### config.mk
export PLATFORM = asap7
export DESIGN_NAME = instr_fetch
export DESIGN_NICKNAME = d
export VERILOG_FILES = /design/src/rtl/picorisc_pkg.sv /design/src/rtl/ret_stack.sv /design/src/rtl/instr_fetch.sv
export SDC_FILE = /design/constraint.sdc
export NUM_CORES = 1
export LEC_CHECK = 0
export BUFFER_PORTS_ARGS = -buffer_cell BUFx2_ASAP7_75t_R
export CORE_MARGIN = 3
export CORE_UTILIZATION = 45
export CORNER = BC
export DETAILED_ROUTE_END_ITERATION = 8
export PLACE_DENSITY = 0.77
export SLEW_MARGIN = 40
export SYNTH_ARGS = -nofsm -noshare
export SYNTH_HDL_FRONTEND = slang
export SYNTH_HIERARCHICAL = 1
export SYNTH_MINIMUM_KEEP_SIZE = 0
export SYNTH_SLANG_ARGS = --single-unit
### constraint.sdc
# times in ps, capacitances in fF
create_clock -name clk -period 180 [get_ports clk]
set_clock_uncertainty 20 [all_clocks]
set_input_delay 36 -clock clk [delete_from_list [all_inputs] [get_ports clk]]
set_output_delay 36 -clock clk [all_outputs]
set_load 2 [all_outputs]
### src/rtl/picorisc_pkg.sv
// Shared widths, call-stack depth and fetch FSM encoding for the picorisc fetch stage.
package picorisc_pkg;
  localparam int P_WIDTH     = 5;
  localparam int I_WIDTH     = 20;
  localparam int STACK_DEPTH = 4;

  typedef enum logic [1:0] {IDLE, RUN, HALT} fetch_state_t;
endpackage

### src/rtl/ret_stack.sv
// Return-address LIFO. A push when full and a pop when empty are both ignored here;
// the caller decides how to flag them. top reads as 0 when empty.
module ret_stack #(
  parameter int W     = 5,
  parameter int DEPTH = 4
) (
  input  logic         clk,
  input  logic         rst,
  input  logic         push,
  input  logic         pop,
  input  logic [W-1:0] din,
  output logic [W-1:0] top,
  output logic         full,
  output logic         empty
);
  localparam int AW  = $clog2(DEPTH);
  localparam int SPW = $clog2(DEPTH + 1);

  logic [W-1:0]   mem [DEPTH];
  logic [SPW-1:0] sp;

  assign full  = (sp == SPW'(DEPTH));
  assign empty = (sp == '0);
  assign top   = empty ? '0 : mem[AW'(sp - 1'b1)];

  always_ff @(posedge clk) begin
    if (rst)                sp <= '0;
    else if (pop && !empty) sp <= sp - 1'b1;
    else if (push && !full) sp <= sp + 1'b1;
  end

  // Storage carries no reset; sp alone defines which entries are live.
  always_ff @(posedge clk) begin
    if (!rst && !pop && push && !full) mem[AW'(sp)] <= din;
  end
endmodule

### src/rtl/instr_fetch.sv
// Fetch stage: PC, one-cycle registered instruction, IDLE/RUN/HALT control.
// Call/return stack present only when INSTR_FETCH_CALL_STACK_EN is defined.
module instr_fetch
  import picorisc_pkg::*;
#(
  parameter int p = P_WIDTH,
  parameter int i = I_WIDTH
) (
  input  logic         clk,
  input  logic         rst,
  output logic [p-1:0] addr,
  input  logic [i-1:0] instr_code,
  input  logic         stall,
  input  logic         branch,
  input  logic [p-1:0] target,
  input  logic         call,
  input  logic         ret,
  input  logic         halt,
  output logic [i-1:0] instr,
  output logic [p-1:0] instr_pc,
  output logic         instr_valid,
  output logic         stack_err
);
  fetch_state_t state, state_nxt;
  logic [p-1:0] pc, pc_nxt, pc_inc, stk_top;
  logic         adv, do_call, do_ret, redirect;

  assign addr   = pc;
  assign adv    = (state == RUN) && !stall;
  assign pc_inc = pc + 1'b1;

`ifdef INSTR_FETCH_CALL_STACK_EN
  logic stk_full, stk_empty;

  // ret wins over call; a simultaneous call is dropped entirely.
  assign do_ret  = adv && ret;
  assign do_call = adv && call && !ret;

  ret_stack #(.W(p), .DEPTH(STACK_DEPTH)) u_stack (
    .clk   (clk),
    .rst   (rst),
    .push  (do_call),
    .pop   (do_ret),
    .din   (pc_inc),
    .top   (stk_top),
    .full  (stk_full),
    .empty (stk_empty)
  );

  always_ff @(posedge clk) begin
    if (rst) stack_err <= 1'b0;
    else if ((do_call && stk_full) || (do_ret && stk_empty)) stack_err <= 1'b1;
  end
`else
  logic unused_stack_in;
  assign unused_stack_in = call ^ ret;
  assign do_ret    = 1'b0;
  assign do_call   = 1'b0;
  assign stk_top   = '0;
  assign stack_err = 1'b0;
`endif

  always_comb begin
    state_nxt = state;
    pc_nxt    = pc;
    redirect  = 1'b0;
    case (state)
      IDLE: state_nxt = RUN;
      RUN: if (!stall) begin
        if (halt) state_nxt = HALT;
        redirect = do_ret || do_call || branch;
        if (do_ret)                  pc_nxt = stk_top;
        else if (do_call || branch)  pc_nxt = target;
        else                         pc_nxt = pc_inc;
      end
      default: ;
    endcase
  end

  always_ff @(posedge clk) begin
    if (rst) begin
      state       <= IDLE;
      pc          <= '0;
      instr       <= '0;
      instr_pc    <= '0;
      instr_valid <= 1'b0;
    end else begin
      state <= state_nxt;
      pc    <= pc_nxt;
      if (adv) begin
        instr       <= instr_code;
        instr_pc    <= pc;
        instr_valid <= !redirect && !halt;
      end else if (state != RUN) begin
        instr_valid <= 1'b0;
      end
    end
  end
endmodule

# --- Word level (Yosys, flattened, before mapping) ---
# Cells that the tools add are included.
word_totals:
  out_inout_bits: 32
  ff_bits: 33
  input_bits: 32
op_classes:
  bitwise: 1
  reduce_logical: 10
  n_mux: 8
  n_eq_ne: 4
  addsub: 1
op_table:
  columns: ["operator", "count"]
  rows:
  - ["$add 5x1->5 const B", 1]
  - ["$mux 5", 1]
  - ["$mux 1", 4]
  - ["$mux 2", 2]
  - ["$ne 2x2->1 const B", 2]
  - ["$pmux 2 s2", 1]
  - ["$reduce_bool 2->1", 2]
  - ["$logic_not 1->1", 3]
  - ["$reduce_and 3->1", 1]
  - ["$eq 2x1->1 const B", 1]
  - ["$logic_and 1x1->1", 2]
  - ["$logic_not 2->1", 1]
  - ["$ne 2x1->1 const B", 1]
  - ["$reduce_and 2->1", 1]
  - ["$not 1->1", 1]

# --- Longest topological paths before layout ---
# Gate-level depths: netlist (run 1).
logic_depth:
  word_depth: 5
  mapped_depth: 6
  ltp_nobuf: 4

# --- Worst setup path before layout (run 1) ---
# No wires, ideal clock.
synth_timing:
  path_kind: "register to register"
  from: "register state[1]"
  to: "register instr[12]"
  stages_incl_launch_ff: 7
  arrival_time_ps: 141.6
  setup_slack_ps: 8.3
  required_time_ps: 149.9
  period_less_slack_ps: 171.7
  n_path_buf: 2
  setup_time_ps: 10.1
  cell_sequence: "DFFHQNx1 -> INVx2 -> OR3x1 -> BUFx6f -> BUFx6f -> OR2x2 -> OA211x2"
synth_between:
  elab_chain_cells: 2
synth_rtl:
  columns: ["element", "line_no", "source"]
  rows:
  - ["from (decl)", "instr_fetch.sv:24", "fetch_state_t state, state_nxt;"]
  - ["from (signal assigned)", "instr_fetch.sv:88", "state <= state_nxt;"]
  - ["$eq 2x1->1", "instr_fetch.sv:29", "assign adv = (state == RUN) && !stall;"]
  - ["$logic_and 1x1->1", "instr_fetch.sv:29", null]
  - ["to (signal assigned)", "instr_fetch.sv:91", "instr <= instr_code;"]
  - ["to (decl)", "instr_fetch.sv:19", "output logic [i-1:0] instr,"]
# No other way between the ends.
# A chain may end at the register's enable or synchronous reset.

# --- Worst setup path in the final report (run 1) ---
layout_timing:
  from: "register pc[0], in the netlist addr[0]"
  to: "output addr[0]"
layout_rtl:
  columns: ["element", "line_no", "source"]
  rows:
  - ["from (decl)", "instr_fetch.sv:25", "logic [p-1:0] pc, pc_nxt, pc_inc, stk_top;"]
  - ["from (signal assigned)", "instr_fetch.sv:89", "pc <= pc_nxt;"]
  - ["to (decl)", "instr_fetch.sv:11", "output logic [p-1:0] addr,"]
# No word-level cell between the ends.

==> impl_metrics.yaml, run 1 <==
worst_setup_path:
  crit_path_max_fanout: 4
  timing.critical_path.arrival_ps: 119
  critical_path_class: "flip-flop to output pin"
  worstPathRequired_ps: 124
  worst_setup_path_end_kind: "output pin"
  cp-start-kind: "flip-flop"
floorplanning:
  floorplan.initialDensity_pct: 48.0
  die_h_um: 12.9
  io_pins: 64
  die_w_um: 12.9
  placementRows: 24
  coreArea_sq_um: 44.4
  die_area_sq_um: 166
synthesis:
  synth_async_sr_flop_share_pct: 0
  ys.warnings.count: 32
  yosys_cell_types: 24
  nets_in_the_synthesized_netlist: 200
  dominantRegCellSynth: "DFFHQNx1"
  synth_top_cells_by_area: "DFFHQNx1, OA211x2, INVx1"
  postSynthCellCount: 168
  synth.top_cell.area_share_pct: 45.1
  postSynthRegisterBits: 33
  synth.yosys.seq_area_share_pct: 45.1
  syn-mean-instance-area_sq_um: 0.127
  synth.cell_area_sq_um: 21.3
  synth_top_cell_by_area: "DFFHQNx1"
cells_and_area:
  final-seq-area_sq_um: 9.62
  num_antenna_cells: 0
  area_delta_synth_final_pct: 39.5
  multiInputGateArea_sq_um: 8.94
  drive_above_1_share_pct: 61.0
  layout.nets: 282
  fillCellCount: 261
route:
  routed_wirelength_um: 561
  detail_route.drc_violations: 0
  via_total_after_detailed_routing: 1658
  vias_per_cell: 5.55
  wire_per_inst_um: 1.88
  drt_iter0_drc: 63
  drt_first_pass_iters: 2
  routed_antenna_nets: 0
grt:
  gr-total-overflow: 0
  grt_pass1_wl_um: 836
  pin_count_of_the_biggest_net_entering_global_routing: 18
  grt_pass1_vias: 1510
  groute.usage.overall_pct: 4.14
power_and_ir_drop:
  switching_share_pct: 23.3
  power_leakage_uw: 0.0210
  switching_power_summed_over_all_nets_uw: 172
  ir_worst_vdd_mv: 6.78
  internal-power_uw: 565
  cell_area_power_density_mw_per_mm2: 24700
  seq_power_share_pct: 41.8
  p_comb_share_pct: 19.3
  p_clk_share_pct: 38.9
clocking:
  worstSkewPairLatency_ps: 38
  cts-root-buf: "BUFx2"
  cts_tree: "built"
  cts.clk_slew.worst_paths_ps: 25
  cts_buffer_depth: 2
  clock_tree.htree_level_count: 2
  cts_num_sinks: 33
  numCtsBuffers: 5
placed_design:
  preCtsSetupSlack_ps: 2.39
  place_hpwl_um: 441
  place.port_buffers: 60
  routability_congestion_estimate: 0.514
timing:
  setup_viol: 0
  fin_setup_tns_ps: 0
  final.min_clock_period_ps: 175
  timing.max_slew.rel_slack_pct: 90.1
  setup_slack_ps: 4.69
  maxClockFrequency_mhz: 5700
  finalMaxSlewViolations: 0
  timing_hold_violations_final: 0
  worstMarginPinSlew_ps: 31.6
  rsz0062_at_grt: "false"
  period_utilization_post_route_pct: 97.4
hold_path:
  worstHoldPathType: "input pin to flip-flop"
outcome:
  run_status: "finished, final reports clean"
flow_run:
  maxCapViolations: 0
==> worst max-delay path, stage by stage, from the launching register on <==
cell      delay, ps
DFFHQNx1         41
BUFx3            18
INVx3             8
BUFx6f           13
==> final timing paths <==
kind / from / endpoint / slack, ps / cells after the start
setup / recovery: addr[0] / addr[0] / 5 / 3
hold / removal: target[1] / addr[1] / 1 / 4
setup reg to reg: state[1] / addr[3] / 8 / 6
hold reg to reg: state[0] / instr_valid / 27 / 2
==> flip-flops by register name, indices dropped and copies added, names as in the netlist <==
signal,count
instr,20
state,2
addr,5
instr_valid,1
instr_pc,5
==> cells in the mapped netlist, types with 2 or more instances <==
| library cell | instances |
|---|---|
| AOI21x1 | 3 |
| DFFHQNx1 | 33 |
| OR2x4 | 8 |
| INVx1 | 36 |
| BUFx2 | 6 |
| OA21x2 | 2 |
| BUFx6f | 4 |
| OR3x1 | 4 |
| OR2x2 | 14 |
| OA211x2 | 27 |
| NAND2x1 | 8 |
| AND3x1 | 2 |
| AO21x1 | 9 |
| AND2x2 | 2 |
==> layer usage <==
metal  vias up  GRT usage (%)  part of all wire, %  routed length (um)
M7           -              0                    0                   0
M6           0              0                    0                   0
M5           2           2.40                  9.8                  55
M4          43           3.87                   17                  97
M3         110           6.53                   38                 211
M2         798           7.88                   35                 198
M1         705              -                    -                   -
==> cell type report <==
class | instances | share of cell area (%)
Sequential cell | 33 | 32.3
Tie cell | 1 | 0.147
Tap cell | 48 | 4.70
Clock buffer | 8 | 4.26
Multi-Input combinational cell | 86 | 30.0
Inverter | 37 | 5.63
Timing Repair Buffer | 86 | 23.0
==> cells by family (layout without fill, tap and decap cells) <==
logic type	Yosys count	in the layout	synth area share, %
compound gates	44	44	22.9
buf+inv	48	131	12.8
flops	33	33	45.1
other cells	1	1	0.205
simple gates	42	42	19.0
==> per-stage QoR <==
stage          utilization (%)  instance area [sq um]  cells  hold WS (ps)  power (uW)
2_1_floorplan                -                   21.3    168          10.7         406
3_3_place_gp              61.7                   27.4    279          26.8         453
3_5_place_dp              61.7                   27.4    279          26.8         454
4_1_cts                   65.8                   29.3    294        0.0439         737
5_1_grt                   67.0                   29.8    299         0.735         758
6_report                  67.0                   29.8    299          1.20         737
==> repair_timing <==
action | CTS | global route
endpoints found under the setup margin | 2 | 5
gates cloned | 0 | 0
setup buffers | 3 | 5
pin swaps | 0 | 0
gates resized for setup | 2 | 5
hold buffers | 4 | 1
hold endpoints to repair | 4 | 1
==> power groups by stage <==
stage	combinational [uW]	sequential, uW	clock [uW]
2_1_floorplan	86.5	320	0
3_3_place_gp	134	318	0
3_5_place_dp	135	319	0
4_1_cts	140	308	290
5_1_grt	150	309	299
6_report	142	308	287
==> placed cells by master, fill, tap and decap left out, types with 2 or more instances in the layout <==
cell / n
INVx2: 2
OR2x2: 14
OA211x2: 27
AND2x2: 2
AND3x1: 2
AOI21x1: 3
OA21x2: 2
BUFx3: 19
OR2x4: 8
DFFHQNx1: 33
BUFx2: 68
OR3x1: 4
NAND2x1: 8
AO21x1: 9
INVx1: 34
BUFx12: 2
BUFx6f: 4
No activity file was read; power rests on OpenSTA's default activity.
==> inputs of run 2 (changes only) <==
CORE_UTILIZATION = 50   (was 45)
PLACE_DENSITY = 0.81   (was 0.77)
clock period = 170 ps   (was 180 ps; I/O delays follow)
==> impl_metrics.yaml, run 2 (synthesis results as in run 1) <==
hold_path:
  worstHoldPathType: "input pin to flip-flop"
  worstHoldEndpoint: "addr[2]"
  worst_hold_path.num_cells: 4
  timing.hold.worst.start: "target[2]"
grt:
  pin_count_of_the_biggest_net_entering_global_routing: 23
  groute.usage.overall_pct: 4.36
  grt_pass1_vias: 1724
  gr-total-overflow: 0
  grt_pass1_wl_um: 846
floorplanning:
  die_area_sq_um: 157
  die_h_um: 12.5
  die_w_um: 12.5
  coreArea_sq_um: 40.2
  io_pins: 64
  placementRows: 23
  floorplan.initialDensity_pct: 53.0
worst_setup_path:
  worst_r2r_endpoint: "instr[17]"
  r2r_cells: 5
  timing.critical_path.arrival_ps: 187
  path_cells: "INVx2 > OR3x2 > BUFx6f > OR2x4 > OA211x2"
  worstPathRequired_ps: 186
  cp-start-kind: "flip-flop"
  timing.critical_path.slowest_stage_cell: "DFFHQNx1"
  critical_path_class: "flip-flop to flip-flop"
  crit_path_max_fanout: 9
  worst_setup_path_end_kind: "flip-flop"
  critical-path-max-stage-delay_ps: 45
  reg2reg_setup_slack_ps: -1
  worst_path_dominant_cell_family: "simple AND/OR/NAND/NOR gates"
  r2r-start: "state[1]"
  critical_path.n_buffers_inverters: 2
timing:
  setup_viol: 5
  timing_hold_violations_final: 0
  finalMaxSlewViolations: 0
  rsz0062_at_grt: "true"
  maxClockFrequency_mhz: 5830
  setup_slack_ps: -1.41
  timing.max_slew.rel_slack_pct: 90.4
  final.hold.worst_slack_ps: 0.918
  period_utilization_post_route_pct: 101
  final.min_clock_period_ps: 171
  worstMarginPinSlew_ps: 30.8
route:
  routed_wirelength_um: 577
  via_total_after_detailed_routing: 1747
  detail_route.drc_violations: 0
  wire_per_inst_um: 1.91
  routed_antenna_nets: 0
  drt_iter0_drc: 31
  vias_per_cell: 5.78
  drt_first_pass_iters: 3
power_and_ir_drop:
  cell_area_power_density_mw_per_mm2: 21500
  power_leakage_uw: 0.0211
  ir_worst_vdd_mv: 7.73
  fin_total_pwr_uw: 641
clocking:
  worstSkewPairLatency_ps: 37
  clock_tree.htree_level_count: 2
  cts_tree: "built"
  cts.clk_slew.worst_paths_ps: 22
  cts_buffer_depth: 2
  cts_num_sinks: 33
  numCtsBuffers: 5
  cts-root-buf: "BUFx2"
cells_and_area:
  final_util_pct: 74.2
  largest_register: "instr"
  layout.nets: 287
  layout.cell_area.non_filler_sq_um: 29.9
  drive_above_1_share_pct: 62.9
  area_delta_synth_final_pct: 39.9
  final_common_cell: "BUFx2"
  most-common-layout-cells: "BUFx2, INVx1, DFFHQNx1"
  num_antenna_cells: 0
  flip_flop_count_of_the_largest_register_after_layout: 20
placed_design:
  place_hpwl_um: 451
  place.port_buffers: 60
  place_area_sq_um: 27.6
  routability_congestion_estimate: 0.490
  preCtsSetupSlack_ps: -8.30
outcome:
  run_status: "finished, violations left"
  violations: "negative setup slack"
flow_run:
  maxCapViolations: 0
-- run 2: cell count changes in the layout (fill, tap and decap cells not counted), sizes merged --
cell / before / now
BUF: 94 / 99
-- run 2: per-stage QoR --
step / setup TNS [ps] / instances
global placement: -119 / 278
floorplan: -10.7 / 168
detailed placement: -137 / 278
CTS: -13.7 / 297
finish: -4.23 / 302
global route: -61.9 / 302
-- run 2: cell type report --
type	instances	area (sq um)
Fill cell	222	10.4
Tap cell	46	1.34
Clock buffer	8	0.583
Timing Repair Buffer	91	7.51
Multi-Input combinational cell	86	9.07
Tie cell	1	0.0437
Sequential cell	33	9.62
Inverter	37	1.69
-- run 2: worst register-to-register path: stages (launching register included) --
cell      delay [ps]
DFFHQNx1          45
INVx2              8
OR3x2             30
BUFx6f            18
OR2x4             24
OA211x2           25
-- run 2: metal layers --
layer  track usage [%]  wire length, um  vias up  part of all wire (%)
M5                2.66               62        0                    11
M4                3.75               87       45                    15
M1                   -                -      715                     -
M2                7.10              168      881                    29
M3                8.14              259      106                    45
M7                   0                0        -                     0
M6                   0                0        0                     0
-- run 2: how the worst max path moves through the flow --
stage               depth (start not counted)           to      from
floorplan                                   6    instr[12]  state[1]
detailed placement                          6  instr_pc[1]     stall
CTS                                         5    instr[17]  state[1]
global placement                            6  instr_pc[1]     stall
global route                                6  instr_pc[0]  state[1]
finish                                      5    instr[17]  state[1]
-- run 2: timing repair --
| action | CTS | global route |
|---|---|---|
| pin swaps | 0 | 1 |
| setup buffers | 7 | 5 |
| resized for setup | 4 | 9 |
| setup endpoints to repair | 15 | 29 |
| hold buffers | 5 | 0 |
| cloned | 0 | 1 |
| endpoints found under the hold margin | 4 | 0 |
-- run 2: power breakdown --
group,internal (uW),switching [uW]
Sequential,319,7.49
Clock,62.0,94.2
Combinational,89.2,69.6
==> inputs of run 3 (changes only) <==
ABC_AREA = 1   (was unset)
CORE_UTILIZATION = 45   (was 50)
PLACE_DENSITY = 0.77   (was 0.81)
clock period = 152 ps   (was 170 ps; I/O delays follow)
==> impl_metrics.yaml, run 3 <==
timing:
  timing_hold_violations_final: 0
  rsz0062_at_grt: "true"
  setup_slack_ps: -14.8
  worstMarginPinSlew_ps: 29.7
  fin_setup_tns_ps: -290
  final.min_clock_period_ps: 167
  maxClockFrequency_mhz: 6000
  period_utilization_post_route_pct: 110
  setup_viol: 43
  finalMaxSlewViolations: 0
  timing.max_slew.rel_slack_pct: 90.7
clocking:
  cts-root-buf: "BUFx2"
  cts_buffer_depth: 2
  cts.clk_slew.worst_paths_ps: 24
  clock_tree.htree_level_count: 2
  numCtsBuffers: 5
  worstSkewPairLatency_ps: 38
  cts_tree: "built"
  cts_num_sinks: 33
synthesis:
  yosys_cell_types: 23
  synth_top_cell_by_area: "DFFHQNx1"
  synth.cell_area_sq_um: 22.1
  synth_async_sr_flop_share_pct: 0
  post_synth_most_frequent_cells: "OA21x2, INVx1, DFFHQNx1"
  synth.yosys.seq_area_share_pct: 43.6
  syn-mean-instance-area_sq_um: 0.128
  post-synth-top-count-cell: "OA21x2"
  synth.top_cell.area_share_pct: 43.6
  ys.warnings.count: 32
  synth_top_cells_by_area: "DFFHQNx1, OA21x2, INVx1"
  dominantRegCellSynth: "DFFHQNx1"
  nets_in_the_synthesized_netlist: 204
  postSynthCellCount: 172
  postSynthRegisterBits: 33
worst_setup_path:
  cp-start-kind: "flip-flop"
  path_cells: "BUFx3 > INVx3 > BUFx6f"
  crit_path_max_fanout: 2
  critical_path_class: "flip-flop to output pin"
  critical-path-max-stage-delay_ps: 42
  worstPathRequired_ps: 102
  timing.critical_path.arrival_ps: 116
  worst_setup_path_end_kind: "output pin"
  timing.critical_path.slowest_stage_cell: "DFFHQNx1"
  reg2reg_setup_slack_ps: -14
placed_design:
  place_area_sq_um: 28.8
  placed_cells: 288
  place_hpwl_um: 465
  routability_congestion_estimate: 0.514
  place.port_buffers: 60
power_and_ir_drop:
  fin_total_pwr_uw: 862
  power_leakage_uw: 0.0254
  ir_worst_vdd_mv: 5.91
  cell_area_power_density_mw_per_mm2: 23400
route:
  wl_m3_um: 314
  wirelength_m2_um: 237
  drt_iter0_drc: 12
  drt_first_pass_iters: 4
  routed_antenna_nets: 0
  vias_per_cell: 5.46
  via_total_after_detailed_routing: 2032
  detailroute.wirelength.m4_um: 86
  routed_wirelength_um: 703
  wire_per_inst_um: 1.89
  detail_route.drc_violations: 0
cells_and_area:
  area_delta_synth_final_pct: 66.5
  drive_above_1_share_pct: 71.4
  flip_flop_count_of_the_largest_register_after_layout: 20
  num_antenna_cells: 0
  final_util_pct: 78.2
  most-common-layout-cells: "BUFx2, BUFx3, OA21x2"
  final_common_cell: "BUFx2"
  layout.nets: 353
  layout.cell_area.non_filler_sq_um: 36.8
  layout.cells.non_filler: 372
  largest_register: "instr"
grt:
  groute.usage.overall_pct: 4.90
  grt_util_m2_pct: 8.68
  grt_pass1_wl_um: 1030
  globalRoutem3Util_pct: 9.22
  grt.m4_usage_pct: 3.17
  grt-busiest-layer: "M3"
  grt_pass1_vias: 2023
  gr-total-overflow: 0
  pin_count_of_the_biggest_net_entering_global_routing: 18
floorplanning:
  floorplan.initialDensity_pct: 47.0
  coreArea_sq_um: 47.0
  die_h_um: 13.0
  io_pins: 64
  placementRows: 25
  die_area_sq_um: 169
  die_w_um: 13.0
outcome:
  violations: "negative setup slack"
  run_status: "finished, violations left"
flow_run:
  maxCapViolations: 0
hold_path:
  worstHoldPathType: "input pin to flip-flop"
run 3: final cells by class:
type                       count  area [sq um]
timing repair buffer         152          13.2
fill                         230          10.2
multi-input combinational     89          9.77
sequential                    33          9.64
inverter                      39          1.87
tap                           50          1.46
clock buffer                   8         0.831
tie                            1        0.0437
run 3: path summary, 6_finish.rpt:
path                                   from           to  cells past startpoint
worst min-delay path                    rst      addr[4]                      4
worst max register to register     state[1]  instr_pc[2]                      5
worst max-delay path                addr[0]      addr[0]                      3
worst min register to register  instr_pc[2]  instr_pc[2]                      2
run 3: kinds of logic (layout without fill, tap and decap cells):
group	after synthesis	after routing	share of synthesized area, %
AOI/OAI and AO/OA	64	64	30.2
buffers and inverters	49	199	12.5
DFF	33	33	43.6
other	1	1	0.198
and+or+nand+nor	25	25	13.5
run 3: metrics by stage:
step / setup slack, ps / hold WS (ps)
global route: -19.5 / 0.811
finish: -14.8 / 1.95
detailed placement: -10.9 / 22.7
CTS: -13.7 / 1.39
global placement: -9.31 / 20.7
floorplan: -9.38 / 5.13
run 3: routing by layer:
metal	part of all wire, %	up-vias
M5	9.1	2
M1	-	832
M3	45	127
M6	0	0
M4	12	37
M2	34	1034
M7	0	-
run 3: worst max-delay path: cells and delay by family, from the launching register on:
kind     cells  cell delay (ps)
flops        1               42
buf+inv      3               36
run 3: what timing repair did:
| item | CTS | global route |
|---|---|---|
| hold buffers | 47 | 0 |
| setup buffers | 15 | 13 |
| pin swaps | 29 | 1 |
| resized for setup | 42 | 5 |
| gates cloned | 1 | 0 |
| setup endpoints to repair | 62 | 62 |
| hold endpoints to repair | 27 | 0 |
run 3: report_power, final:
group / switching (uW) / total (uW) / internal [uW] / leakage, uW
Sequential: 9.48 / 367 / 357 / 0.00540
Combinational: 106 / 260 / 153 / 0.0194
Clock: 115 / 235 / 120 / 0.000620
